<file path="src/rtl/gru_seq_driver.sv">
// Sequence controller around an external single-step GRU cell: feeds x_t and h_{t-1},
// waits out the cell latency, then emits h_t and recirculates it for the next step.
module gru_seq_driver #(
    parameter int INT_WIDTH  = 4,
    parameter int FRAC_WIDTH = 10,
    parameter int WIDTH      = INT_WIDTH + FRAC_WIDTH + 1,
    parameter int CELL_LAT   = 1,
    parameter int LEN_W      = 16
) (
    input  logic                 clk,
    input  logic                 reset_n,
    input  logic                 start,
    input  logic [LEN_W-1:0]     seq_len,
    input  logic                 h_init_en,
    input  logic [4*WIDTH-1:0]   h_init,
    input  logic                 in_valid,
    output logic                 in_ready,
    input  logic [4*WIDTH-1:0]   in_x,
    output logic [4*WIDTH-1:0]   cell_x,
    output logic [4*WIDTH-1:0]   cell_h,
    input  logic [4*WIDTH-1:0]   cell_y,
    output logic                 out_valid,
    input  logic                 out_ready,
    output logic [4*WIDTH-1:0]   out_h,
    output logic                 out_last,
    output logic                 busy,
    output logic                 done
);
    localparam int VW   = 4 * WIDTH;
    localparam int WC_W = $clog2(CELL_LAT + 1);

    typedef enum logic [1:0] {IDLE, ACCEPT, WAIT, EMIT} state_t;

    state_t            state_reg, state_next;
    logic [LEN_W-1:0]  len_reg, len_next;
    logic [LEN_W-1:0]  step_reg, step_next;
    logic [WC_W-1:0]   wcnt_reg, wcnt_next;
    logic [VW-1:0]     h_reg, h_next;
    logic [VW-1:0]     cell_x_reg, cell_x_next;
    logic [VW-1:0]     cell_h_reg, cell_h_next;
    logic [VW-1:0]     out_h_reg, out_h_next;
    logic              busy_reg, busy_next;
    logic              done_reg, done_next;
    logic              last_step;

    // len_reg is never 0 while a sequence runs, so len-1 cannot underflow.
    assign last_step = (step_reg == (len_reg - LEN_W'(1)));

    always_ff @(posedge clk or negedge reset_n) begin
        if (!reset_n) begin
            state_reg  <= IDLE;
            len_reg    <= '0;
            step_reg   <= '0;
            wcnt_reg   <= '0;
            h_reg      <= '0;
            cell_x_reg <= '0;
            cell_h_reg <= '0;
            out_h_reg  <= '0;
            busy_reg   <= 1'b0;
            done_reg   <= 1'b0;
        end else begin
            state_reg  <= state_next;
            len_reg    <= len_next;
            step_reg   <= step_next;
            wcnt_reg   <= wcnt_next;
            h_reg      <= h_next;
            cell_x_reg <= cell_x_next;
            cell_h_reg <= cell_h_next;
            out_h_reg  <= out_h_next;
            busy_reg   <= busy_next;
            done_reg   <= done_next;
        end
    end

    always_comb begin
        state_next  = state_reg;
        len_next    = len_reg;
        step_next   = step_reg;
        wcnt_next   = wcnt_reg;
        h_next      = h_reg;
        cell_x_next = cell_x_reg;
        cell_h_next = cell_h_reg;
        out_h_next  = out_h_reg;
        busy_next   = busy_reg;
        done_next   = 1'b0;
        case (state_reg)
            IDLE: begin
                if (start) begin
                    if (seq_len == '0) begin
                        done_next = 1'b1;
                    end else begin
                        len_next    = seq_len;
                        h_next      = h_init_en ? h_init : '0;
                        cell_h_next = h_init_en ? h_init : '0;
                        step_next   = '0;
                        busy_next   = 1'b1;
                        state_next  = ACCEPT;
                    end
                end
            end
            ACCEPT: begin
                if (in_valid) begin
                    cell_x_next = in_x;
                    wcnt_next   = WC_W'(CELL_LAT);
                    state_next  = WAIT;
                end
            end
            WAIT: begin
                // Capture lands CELL_LAT+1 edges after the accept edge.
                if (wcnt_reg != '0) begin
                    wcnt_next = wcnt_reg - WC_W'(1);
                end else begin
                    h_next     = cell_y;
                    out_h_next = cell_y;
                    state_next = EMIT;
                end
            end
            EMIT: begin
                if (out_ready) begin
                    cell_h_next = h_reg;
                    if (last_step) begin
                        busy_next  = 1'b0;
                        done_next  = 1'b1;
                        state_next = IDLE;
                    end else begin
                        step_next  = step_reg + LEN_W'(1);
                        state_next = ACCEPT;
                    end
                end
            end
            default: state_next = IDLE;
        endcase
    end

    assign in_ready  = (state_reg == ACCEPT);
    assign out_valid = (state_reg == EMIT);
    assign out_last  = (state_reg == EMIT) && last_step;
    assign cell_x    = cell_x_reg;
    assign cell_h    = cell_h_reg;
    assign out_h     = out_h_reg;
    assign busy      = busy_reg;
    assign done      = done_reg;
endmodule

</file>
<file path="config.mk">
export PLATFORM = asap7
export DESIGN_NAME = gru_seq_driver
export DESIGN_NICKNAME = d
export VERILOG_FILES = /design/src/rtl/gru_seq_driver.sv
export SDC_FILE = /design/constraint.sdc
export NUM_CORES = 1
export LEC_CHECK = 0
export BUFFER_PORTS_ARGS = -buffer_cell BUFx2_ASAP7_75t_R
export CAP_MARGIN = 10
export CORE_ASPECT_RATIO = 0.6
export CORE_MARGIN = 1.5
export CORE_UTILIZATION = 50
export CORNER = WC
export CTS_CLUSTER_DIAMETER = 8
export DETAILED_ROUTE_END_ITERATION = 6
export GPL_TIMING_DRIVEN = 1
export PLACE_DENSITY = 0.81
export RECOVER_POWER = 100
export SYNTH_ARGS = -nofsm -noshare
export SYNTH_HDL_FRONTEND = slang
export SYNTH_SLANG_ARGS = --single-unit
</file>
<file path="constraint.sdc">
# times in ps, capacitances in fF
create_clock -name clk -period 1440 [get_ports clk]
set_clock_uncertainty 5 [all_clocks]
set_input_delay 144 -clock clk [delete_from_list [all_inputs] [get_ports clk]]
set_output_delay 144 -clock clk [all_outputs]
set_load 5 [all_outputs]
</file>
After elaboration in Yosys (flattened, before gate mapping)
Cells that the tools add are included.

storage, ports and cells
  output and inout bits = 185
  bits of input ports = 202
  register bits after elaboration = 277
  word-level logic and storage cells = 73

cells by class
  muxes and demuxes = 32
  bitwise gates (word level) = 2
  add/subtract/negate cells = 3
  equality and inequality tests = 11
  reduce and logical (&&, ||, !) cells = 15

operators by type and width
  operator                 number
  $mux W60                 5
  $pmux W60 S2             2
  $mux W16                 4
  $pmux W16 S2             1
  $add A16 B1 Y16 const B  1
  $eq A16 B16 Y1           1
  $logic_not A16 Y1        1
  $sub A16 B1 Y16 const B  1
  $reduce_and A5 Y1        3
  $mux W1                  11
  $mux W2                  5
  $ne A2 B2 Y1 const B     5
  $pmux W2 S4              1
  $reduce_and A4 Y1        2
  $pmux W1 S2              3
  $reduce_and A2 Y1        3
  $reduce_bool A2 Y1       3
  $eq A2 B2 Y1 const B     2
  $ne A2 B1 Y1 const B     2
  $reduce_and A3 Y1        1
  $eq A2 B1 Y1 const B     1
  $logic_not A2 Y1         1
  $not A1 Y1               2
  $logic_and A1 B1 Y1      1
  $sub A1 B1 Y1 const B    1

Longest topological paths before layout
Gate-level depths: netlist (run 1).

  depth in word-level cells = 5
  depth in mapped cells = 10
  mapped depth without buffers = 7

Least setup slack after synthesis (run 1)
No wires, ideal clock.

  kind = input port to flip-flop
  start point = input port seq_len[13]
  end point = register h_reg[0]
  path buffers = 4
  setup slack = 835.5 ps
  stages = 10
  library setup time = 34.7 ps
  required time = 1400.3 ps
  arrival = 564.8 ps
  path through = OR4x1 OR5x1 OA21x2 BUFx3 OR2x2 BUFx2 BUFx3 BUFx3 NOR2x1 AO21x1

between the ends
  cells in the longest elaborated chain, start to end = 3

RTL lines
  what                         RTL line  source
  start, declared              13        input logic [LEN_W-1:0] seq_len,
  $logic_not A16 Y1            89        if (seq_len == '0) begin
  $ne A2 B2 Y1 (no line)       --
  $reduce_and A4 Y1 (no line)  --
  end signal, assigned         66        h_reg <= h_next;
  end, declared                38        logic [VW-1:0] h_reg, h_next;

Every way passes these cells.
A chain may end at the register's enable or synchronous reset.

Worst setup path after layout (run 1)
  start point = register state_reg[1]
  end point = register h_reg[47]

between the ends
  cells in the longest elaborated chain, start to end = 3
  elaborated cells on any way between the ends = 8
  classes of those cells = 4 x eq/ne; 1 x mux; 3 x reduce/logical

RTL lines
  what                                                          RTL line  source
  start, declared                                               34        state_t state_reg, state_next;
  start signal, assigned                                        62        state_reg <= state_next;
  $eq A2 B2 Y1 or $logic_not A2 Y1 (tied branches)              86        case (state_reg)
  $ne A2 B2 Y1 (no line) or $reduce_bool A2 Y1 (tied branches)  --
  $reduce_and A4 Y1 (no line)                                   --

Parallel ways exist; a longest one is shown, timed or not.

==> results.txt, run 1 <==
----------------------------------------------------
[Setup path]
  Arrival @ worst endpoint ... about 1100 ps
  Cell family with most CP delay ... buffers and inverters
  Longest individual stage delay on the worst path ... 215 ps
  Count of cell instances traversed by the critical path ... 7
  Most frequent CP cell ... BUFx2_ASAP7_75t_R
  Sort of element at the start of the critical path ... register
  Class of the most critical setup path ... register to register
  Data required time at the worst endpoint ... about 1500 ps
  Type of destination of the critical path ... register
  Critical path cell sequence ... INVx1 > AND3x1 > BUFx2 > OR2x2 > BUFx2 > NOR2x1 > AO21x1
  CP Buf/Inv Count ... 3
  Cell at the slowest stage of the critical path ... BUFx2_ASAP7_75t_R
  Number of cells on the worst reg-to-reg path ... 7
  Crit path max fanout ... 51

[Routing]
  Average detailed-routed wire length per instance ... ~2.4 um
  Initial drt markers ... between 600 and 700
  Number of detailed-route iterations in the first pass ... 4
  Post-detailed-route count of antenna-violating nets ... 0
  Detailed-route DRC error count ... 0
  Via count normalized by instance count ... 7.21
  Detailed Route WL ... approximately 5.4 mm
  Routed vias ... 16559

[STA]
  Setup Total Neg Slack ... 0 ps
  Final count of pins violating max slew ... 615
  Tightest slew margin relative to the limit ... -67.8%
  Final Hold Viols ... 0
  Final cycle utilization of the critical path ... 66.4%
  Maximum clock rate ... around 1.0 GHz
  Count of final setup violators ... 0
  Slew at the pin with the worst max-slew slack ... 537 ps
  RSZ-0062 raised after global routing ... no
  Min Tclk post-route ... around 960 ps

[Global route]
  Total GRT Usage ... 11.2%
  Number of global-route vias before repair ... 14599
  Global-route congestion overflow total ... 0
  Global-route wire length before repair ... 8.16 mm
  Pin count of the biggest net entering global routing ... 78

[Cells and area]
  Share of layout cells above drive strength 1 ... 25.3%
  Area taken by multi-input logic gates ... 87.6 sq um
  Count of antenna diodes in the layout ... 0
  Net count reported at finish ... 2342
  Register area ... 105 sq um
  Area overhead of the layout relative to synthesis ... 20.9%
  Final-layout fill cell count ... 2107

[Logic synthesis]
  Commonest cells in the synthesized netlist ... 350 x AO21x1_ASAP7_75t_R, 277 x DFFASRHQNx1_ASAP7_75t_R, 260 x NOR2x1_ASAP7_75t_R, 216 x INVx1_ASAP7_75t_R, 143 x AND3x1_ASAP7_75t_R
  Largest family of logic cells by synthesized area ... simple AND/OR/NAND/NOR gates
  Yosys reg bits ... 277
  Simple-gate share of the synthesized area ... 20.8%
  Fraction of registers with async set or reset after synthesis ... 100%
  Summed instance area of the synthesized netlist ... between 200 and 250 sq um
  Fraction of the mapped netlist area in adder cells ... less than 1%
  Synth Flop Type ... DFFASRHQNx1_ASAP7_75t_R
  Count of unique library cells instantiated by Yosys ... 34
  Gate Count Post-Synth ... ~1500
  Most instantiated library cell after synthesis ... AO21x1_ASAP7_75t_R
  Portion of synthesized cell area occupied by the leading cell type ... 49.9%
  Number of warnings reported in the yosys synthesis log ... 1
  Synthesized area per cell ... 0.136 sq um
  Cell types occupying the most area after synthesis ... DFFASRHQNx1_ASAP7_75t_R 50%, AO21x1_ASAP7_75t_R 15%, NOR2x1_ASAP7_75t_R 11%
  Post-synthesis cell type with the largest combined area ... DFFASRHQNx1_ASAP7_75t_R
  Share of the yosys chip area belonging to registers ... 49.9%
  Compound-gate portion of the synthesized area ... 19.3%
  Xor and xnor area share after synthesis ... 1.45%

[Placement]
  DP Wirelength ... 4.06 mm
  RePlAce Congestion ... 0.563
  Input/output buffers ... 386

[Pwr]
  Power density relative to cell area ... 3950 nW/um^2
  Overall power ... about 1.0 mW
  Total leakage power ... about 2400 nW
  Worst IR Drop VDD ... 1.81 mV

[Die]
  Starting utilization of the core area ... 50.8%
  Die span in y ... 18.9 um
  Chip width ... 29.5 um
  Rows ... 58
  Core Footprint ... between 400 and 500 sq um
  Die area ... 557 sq um
  Total I/O pin count ... roughly 390

[Clock network]
  Post CTS Setup Buffer Count ... 0
  CTS Buf Count ... 16
  Cts hold-fix bufs ... 0
  Total clock sinks ... 277
  Root cell of the clock tree ... BUFx8_ASAP7_75t_R
  Clock latency at the later pin of the worst-skew pair ... 124 ps
  Clock slew seen by the registers of the worst setup and hold paths ... 28 ps
  Cells resized by post-CTS repair ... 0
  Htree depth ... 1
  TritonCTS clock tree ... built
  Clock Path Buffers ... 3

[Worst hold path]
  Worst Hold Depth ... 2
  Worst min-delay path category ... input pin to register

[Job]
  Reported max-cap violation count ... 0

[Run status]
  Failing checks ... slew limit
  Result of the run ... complete, but fails checks

----------------------------------------------------
cell usage in the layout, fill, tap and decap left out, types with 8 or more instances in the layout:
cell type,n
BUFx2_ASAP7_75t_R,403
AO21x1_ASAP7_75t_R,350
DFFASRHQNx1_ASAP7_75t_R,277
TIEHIx1_ASAP7_75t_R,277
NOR2x1_ASAP7_75t_R,260
INVx1_ASAP7_75t_R,216
AND3x1_ASAP7_75t_R,143
OA21x2_ASAP7_75t_R,73
BUFx16f_ASAP7_75t_R,14
OR3x1_ASAP7_75t_R,13
AND4x1_ASAP7_75t_R,12
AND5x1_ASAP7_75t_R,11
OR2x2_ASAP7_75t_R,10
XNOR2x2_ASAP7_75t_R,10
XOR2x2_ASAP7_75t_R,9
OR4x1_ASAP7_75t_R,8
NAND2x1_ASAP7_75t_R,8
worst register-to-register path, stage by stage (launching register included):
cell	delay, ps
DFFASRHQNx1_ASAP7_75t_R	135
INVx1_ASAP7_75t_R	59
AND3x1_ASAP7_75t_R	48
BUFx2_ASAP7_75t_R	155
OR2x2_ASAP7_75t_R	186
BUFx2_ASAP7_75t_R	247
NOR2x1_ASAP7_75t_R	68
AO21x1_ASAP7_75t_R	44
cell families after synthesis:
logic type	count (synthesis)
DFF	277
adders and majority gates	1
buffers and inverters	325
and+or+nand+nor	482
xor gates and xnor gates	19
other	1
AOI/OAI and AO/OA	444
worst paths after layout:
kind / start / to / slack (ps)
max: state_reg[1] / h_reg[47] / 484
min: in_x[50] / cell_x[50] / 43
max reg2reg: state_reg[1] / h_reg[47] / 484
min reg2reg: cell_h[57] / cell_h[57] / 97
max in group asynchronous: reset_n / out_h[50] / 597
min in group asynchronous: reset_n / out_h[5] / 94
through the flow:
step / hold slack (ps) / area, sq um / util, % / setup slack, ps / instances
global route: 37.1 / 255 / 61.5 / 450 / 2296
finish: 43.4 / 255 / 61.5 / 484 / 2296
floorplan: 97.1 / 223 / - / 835 / 1825
CTS: 20.5 / 255 / 61.6 / 645 / 2296
detailed placement: 97.7 / 249 / 60.0 / 593 / 2268
global placement: 96.9 / 249 / 60.0 / 602 / 2268
power by group:
part	internal [mW]	total [mW]	switching, mW
Clock	0.0666	0.131	0.0645
Sequential	0.281	0.339	0.0582
Combinational	0.213	0.534	0.319
area by class of cell:
type	count	area share, %
clock buffer	20	2.20
clock inverter	8	0.389
inverter	216	3.71
multi-input combinational	946	34.4
sequential	277	41.2
tap	146	1.67
tie	277	4.76
timing repair buffer	406	11.7
per-layer routing:
layer	global-route usage [%]	wire, um
M2	25.9	1750
M3	21.5	2510
M4	4.25	827
M5	3.68	322
M6	0.0659	3
M7	0	0
Power figures use the tool's default switching activity.
==> run 2, diff against run 1 <==
==> constraint.sdc (replaced) <==
# times in ps, capacitances in fF
create_clock -name clk -period 920 [get_ports clk]
set_clock_uncertainty 5 [all_clocks]
set_input_delay 92 -clock clk [delete_from_list [all_inputs] [get_ports clk]]
set_output_delay 92 -clock clk [all_outputs]
set_load 5 [all_outputs]
==> run 2 against run 1 <==
Against the previous run:
- the run still ends with slew limit unresolved
- wire length up 2.6%
- worst hold slack worse by 24 ps
- via count increased by 2.9%
- clock power grew 60%
- largest power group unchanged
==> results.txt, run 2 (same netlist as run 1, synthesis figures left out) <==
----------------------------------------------------
[Placement]
  Pre-CTS WS ... 194 ps
  Dpl cell area ... roughly 250 sq um
  DP Wirelength ... 4.03 mm
  RePlAce Congestion ... between 0.5 and 0.6
  Cell Count Post-Placement ... 2272
  Input/output buffers ... 386

[Clock network]
  Root cell of the clock tree ... BUFx8_ASAP7_75t_R
  Total clock sinks ... between 200 and 300
  TritonCTS clock tree ... built
  CTS Buf Count ... 17
  Clock slew seen by the registers of the worst setup and hold paths ... 24 ps
  Post CTS Setup Buffer Count ... 0
  Clock Path Buffers ... 3
  Clock latency at the later pin of the worst-skew pair ... 122 ps
  Cells resized by post-CTS repair ... 0
  Cts hold-fix bufs ... 133
  Htree depth ... 1

[Cells and area]
  Post-route cell area ... 265 sq um
  Net count reported at finish ... 2484
  Commonest cells after routing, fill and taps aside ... 544 x BUFx2_ASAP7_75t_R, 349 x AO21x1_ASAP7_75t_R, 277 x DFFASRHQNx1_ASAP7_75t_R, 277 x TIEHIx1_ASAP7_75t_R, 260 x NOR2x1_ASAP7_75t_R
  Count of antenna diodes in the layout ... 0
  Final-layout fill cell count ... between 2000 and 2500
  Area overhead of the layout relative to synthesis ... 26.0%
  Share of layout cells above drive strength 1 ... 29.9%
  Leading cell type in the layout, fill and taps excluded ... BUFx2_ASAP7_75t_R
  Non-filler cells in the finished layout ... approximately 2400

[Routing]
  Detailed Route WL ... ~5.5 mm
  Average detailed-routed wire length per instance ... approximately 2.3 um
  Wire length on M3 ... 2.58 mm
  Detailed-route DRC error count ... 0
  Initial drt markers ... approximately 530
  Number of detailed-route iterations in the first pass ... 4
  Post-detailed-route count of antenna-violating nets ... 0
  Routed vias ... 17036
  M2 WL ... approximately 1.8 mm
  Total M4 wirelength after detailed routing ... 852 um
  Via count normalized by instance count ... 6.99

[Setup path]
  Arrival @ worst endpoint ... 856 ps
  Crit path max fanout ... 23
  Worst R2R Start ... state_reg[0]
  Crit path from ... state_reg[0]
  Data required time at the worst endpoint ... 999 ps
  Setup slack on the worst flop-to-flop path ... 143 ps
  Sort of element at the start of the critical path ... register
  Number of cells on the worst reg-to-reg path ... 6
  Type of destination of the critical path ... register
  Destination of the worst register-to-register timing path ... cell_h[29]
  Class of the most critical setup path ... register to register

[Worst hold path]
  Worst min-delay path category ... input pin to register
  Worst hold path startpoint ... in_valid
  Worst Hold Depth ... 3
  Hold worst-path end ... state_reg[0]

[STA]
  Final count of pins violating max slew ... 451
  RSZ-0062 raised after global routing ... no
  Crit path setup slack, layout ... between 100 and 150 ps
  Min Tclk post-route ... 777 ps
  Tightest slew margin relative to the limit ... -95.8%
  Final cycle utilization of the critical path ... between 80 and 90%
  Maximum clock rate ... about 1.3 GHz
  Slew at the pin with the worst max-slew slack ... 627 ps
  Final Hold Viols ... 0
  Count of final setup violators ... 0
  Setup Total Neg Slack ... 0 ps

[Run status]
  Failing checks ... slew limit
  Result of the run ... complete, but fails checks

[Global route]
  Number of global-route vias before repair ... 15324
  Total GRT Usage ... 11.5%
  Pin count of the biggest net entering global routing ... between 90 and 100
  Global-route wire length before repair ... 8.38 mm
  Global-route congestion overflow total ... 0

[Die]
  Total I/O pin count ... 387
  Chip width ... 29.5 um
  Rows ... 58
  Die span in y ... 18.9 um
  Core Footprint ... 414 sq um
  Die area ... 557 sq um
  Starting utilization of the core area ... 50.8%

[Pwr]
  Power density relative to cell area ... 5970 nW/um^2
  Worst IR Drop VDD ... 3.13 mV
  Total leakage power ... 2530 nW
  Overall power ... ~1.6 mW

[Job]
  Reported max-cap violation count ... 0

----------------------------------------------------
-- run 2: cell count changes in the layout (fill, tap and decap cells not counted), sizes merged --
cell,delta
CKINVDC,+2
BUF,+144
INV,-5
-- run 2: report_power, final --
group / leakage, nW / internal, mW / switching (mW)
Clock: 139 / 0.110 / 0.0989
Combinational: 1780 / 0.340 / 0.504
Sequential: 608 / 0.439 / 0.0911
-- run 2: critical path, cell delays in order (launching register included) --
cell and delay, ps:
DFFASRHQNx1_ASAP7_75t_R 136, OR2x2_ASAP7_75t_R 116, INVx1_ASAP7_75t_R 113, AOI21x1_ASAP7_75t_R 103, BUFx2_ASAP7_75t_R 103, BUFx2_ASAP7_75t_R 100, AO21x1_ASAP7_75t_R 49
-- run 2: routing by layer --
metal | share of wire, % | track usage [%] | up-vias
M1 | - | - | 6227
M2 | 32 | 26.5 | 8966
M3 | 46 | 22.2 | 1539
M4 | 15 | 4.42 | 300
M5 | 5.8 | 3.66 | 4
M6 | 0.11 | 0 | 0
M7 | 0 | 0 | -
-- run 2: final cells by class --
type	count	area, sq um	area share (%)
tie cells	277	12.1	4.56
clock inverters	5	1.18	0.445
inverters	216	9.45	3.56
flip-flops and latches	277	105	39.6
clock buffers	23	6.02	2.27
well taps	146	4.26	1.60
multi-input cells	946	87.4	32.9
repair buffers	547	40.0	15.1
-- run 2: worst max-delay path by stage --
| stage | slack (ps) | cells after the start | to |
|---|---|---|---|
| global route | 109 | 6 | cell_h[25] |
| finish | 143 | 6 | cell_h[29] |
| CTS | 178 | 7 | out_last |
| global placement | 214 | 6 | cell_h[4] |
| floorplan | 367 | 10 | h_reg[0] |
| detailed placement | 194 | 6 | cell_h[7] |
-- run 2: metrics by stage --
stage / utilization (%) / hold WS [ps]
2_1_floorplan: - / 58.8
3_3_place_gp: 60.2 / 96.9
3_5_place_dp: 60.2 / 97.1
4_1_cts: 64.3 / 0.133
5_1_grt: 64.1 / 12.9
6_report: 64.1 / 19.6
==> run 3, diff against run 2 <==
==> constraint.sdc (replaced) <==
# times in ps, capacitances in fF
create_clock -name clk -period 800 [get_ports clk]
set_clock_uncertainty 5 [all_clocks]
set_input_delay 80 -clock clk [delete_from_list [all_inputs] [get_ports clk]]
set_output_delay 80 -clock clk [all_outputs]
set_load 5 [all_outputs]
==> run 3 against run 2 <==
Against the previous run:
- the flow still finishes with violations (slew limit)
- sequential power is 15% higher
- first-iteration DRC count decreased by 15%
- core utilization decreased by 0.12 points
- critical path depth grew 1
- non-clock buffer count grew 2
- die area is the same
- total power increased by 14%
- via count rose by 0.74%
- clock-buffer cell count down 1
- sequential share of layout area is 0.076 points higher
- setup slack lost 94 ps
==> results.txt, run 3 (same netlist as run 1, synthesis figures left out) <==
----------------------------------------------------
[Cells and area]
  Count of antenna diodes in the layout ... 0
  Net count reported at finish ... 2486
  Commonest cells after routing, fill and taps aside ... 548 x BUFx2_ASAP7_75t_R, 350 x AO21x1_ASAP7_75t_R, 277 x DFFASRHQNx1_ASAP7_75t_R, 277 x TIEHIx1_ASAP7_75t_R, 260 x NOR2x1_ASAP7_75t_R
  Post-route cell area ... roughly 260 sq um
  Share of layout cells above drive strength 1 ... roughly 30%
  Leading cell type in the layout, fill and taps excluded ... BUFx2_ASAP7_75t_R
  Area overhead of the layout relative to synthesis ... 25.8%
  Final Util ... 63.9%

[STA]
  Final cycle utilization of the critical path ... 93.9%
  RSZ-0062 raised after global routing ... no
  Count of final setup violators ... 0
  Tightest slew margin relative to the limit ... -77.6%
  Final count of pins violating max slew ... 314
  Setup Total Neg Slack ... 0 ps
  Maximum clock rate ... 1.33 GHz
  Min Tclk post-route ... 751 ps
  Slew at the pin with the worst max-slew slack ... 568 ps
  Final Hold Viols ... 0

[Placement]
  Dpl cell area ... 249 sq um
  RePlAce Congestion ... between 0.5 and 0.6
  DP Wirelength ... 4.02 mm
  Input/output buffers ... approximately 390

[Routing]
  Detailed Route WL ... 5.59 mm
  Number of detailed-route iterations in the first pass ... 4
  Detailed-route DRC error count ... 0
  Total M4 wirelength after detailed routing ... 847 um
  Routed vias ... 17162
  Wire length on M3 ... 2.59 mm
  Post-detailed-route count of antenna-violating nets ... 0
  Initial drt markers ... 453
  Average detailed-routed wire length per instance ... 2.29 um
  Via count normalized by instance count ... 7.03
  M2 WL ... 1.85 mm

[Die]
  Starting utilization of the core area ... 50.8%
  Die span in y ... about 19 um
  Chip width ... 29.5 um
  Total I/O pin count ... 387
  Die area ... 557 sq um
  Rows ... 58
  Core Footprint ... slightly above 400 sq um

[Setup path]
  Cell at the slowest stage of the critical path ... DFFASRHQNx1_ASAP7_75t_R
  Arrival @ worst endpoint ... 666 ps
  Sort of element at the start of the critical path ... register
  Data required time at the worst endpoint ... 715 ps
  Crit path max fanout ... 8
  Class of the most critical setup path ... register to output pin
  Longest individual stage delay on the worst path ... 124 ps
  Type of destination of the critical path ... output pin
  Critical path cell sequence ... AND5x1 > AND3x1 > XNOR2x2 > AND3x1 > AND4x1 > AND5x1 > BUFx2

[Clock network]
  CTS Buf Count ... 17
  Clock slew seen by the registers of the worst setup and hold paths ... about 24 ps
  Htree depth ... 1
  Root cell of the clock tree ... BUFx8_ASAP7_75t_R
  Total clock sinks ... 277
  Clock Path Buffers ... 3
  Clock latency at the later pin of the worst-skew pair ... 123 ps
  Post CTS Setup Buffer Count ... 0
  Cts hold-fix bufs ... around 140
  Cells resized by post-CTS repair ... 0
  TritonCTS clock tree ... built

[Global route]
  Pin count of the biggest net entering global routing ... 95
  Global-route congestion overflow total ... 0
  Number of global-route vias before repair ... 15304
  Total GRT Usage ... 11.5%
  Global-route wire length before repair ... roughly 8.4 mm

[Pwr]
  Total leakage power ... 2530 nW
  Worst IR Drop VDD ... 3.48 mV
  Power density relative to cell area ... a little under 7000 nW/um^2

[Worst hold path]
  Worst min-delay path category ... input pin to register

[Run status]
  Result of the run ... complete, but fails checks
  Failing checks ... slew limit

[Job]
  Reported max-cap violation count ... 0

----------------------------------------------------
[run 3: cell types whose count changed in the layout (fill, tap and decap cells not counted), moves of 2 or more]
cell,before,now
BUFx2_ASAP7_75t_R,544,548
BUFx5_ASAP7_75t_R,2,0
BUFx8_ASAP7_75t_R,6,4
BUFx6f_ASAP7_75t_R,0,3
BUFx10_ASAP7_75t_R,2,0
INVx5_ASAP7_75t_R,0,2
[run 3: worst paths after layout]
kind	slack [ps]	from	to	depth (start not counted)
hold / removal	8	in_x[43]	cell_x[43]	3
setup / recovery	49	len_reg[4]	out_last	7
max in group asynchronous	222	reset_n	out_h[19]	4
min in group asynchronous	138	reset_n	out_h[5]	3
setup reg to reg	56	state_reg[0]	cell_h[26]	6
hold reg to reg	96	cell_h[59]	cell_h[59]	2
[run 3: through the flow]
stage	total power, mW	worst slack, ps	hold WS (ps)	cells
finish	1.81	48.5	8.43	2440
global route	1.87	33.9	2.71	2440
CTS	1.81	61.7	3.39	2439
detailed placement	1.57	138	97.2	2273
global placement	1.56	145	97.0	2273
floorplan	1.36	248	46.8	1825
[run 3: cell type report]
type                       count  area [sq um]
fill                        2052           149
sequential                   277           105
multi-input combinational    946          87.4
timing repair buffer         549          40.3
tie                          277          12.1
inverter                     216          9.45
clock buffer                  22          5.48
tap                          146          4.26
clock inverter                 7         0.948
[run 3: power by group]
part           leakage (nW)  switching [mW]  internal [mW]
Sequential              608           0.107          0.505
Combinational          1790           0.578          0.389
Clock                   129           0.116          0.115
Total                  2530           0.801           1.01
[run 3: worst max-delay path: cells and delay by family (launching register included)]
kind / cells / cell delay [ps]
xor gates and xnor gates: 1 / 43
buffers and inverters: 1 / 47
DFF: 1 / 124
and+or+nand+nor: 5 / 330
[run 3: per-layer routing]
layer | vias to the layer above | track usage [%] | share of wire, %
M7 | - | 0 | 0
M6 | 0 | 0 | 0
M5 | 0 | 3.48 | 5.4
M4 | 300 | 4.45 | 15
M3 | 1509 | 22.4 | 46
M2 | 9121 | 26.5 | 33
M1 | 6232 | - | -
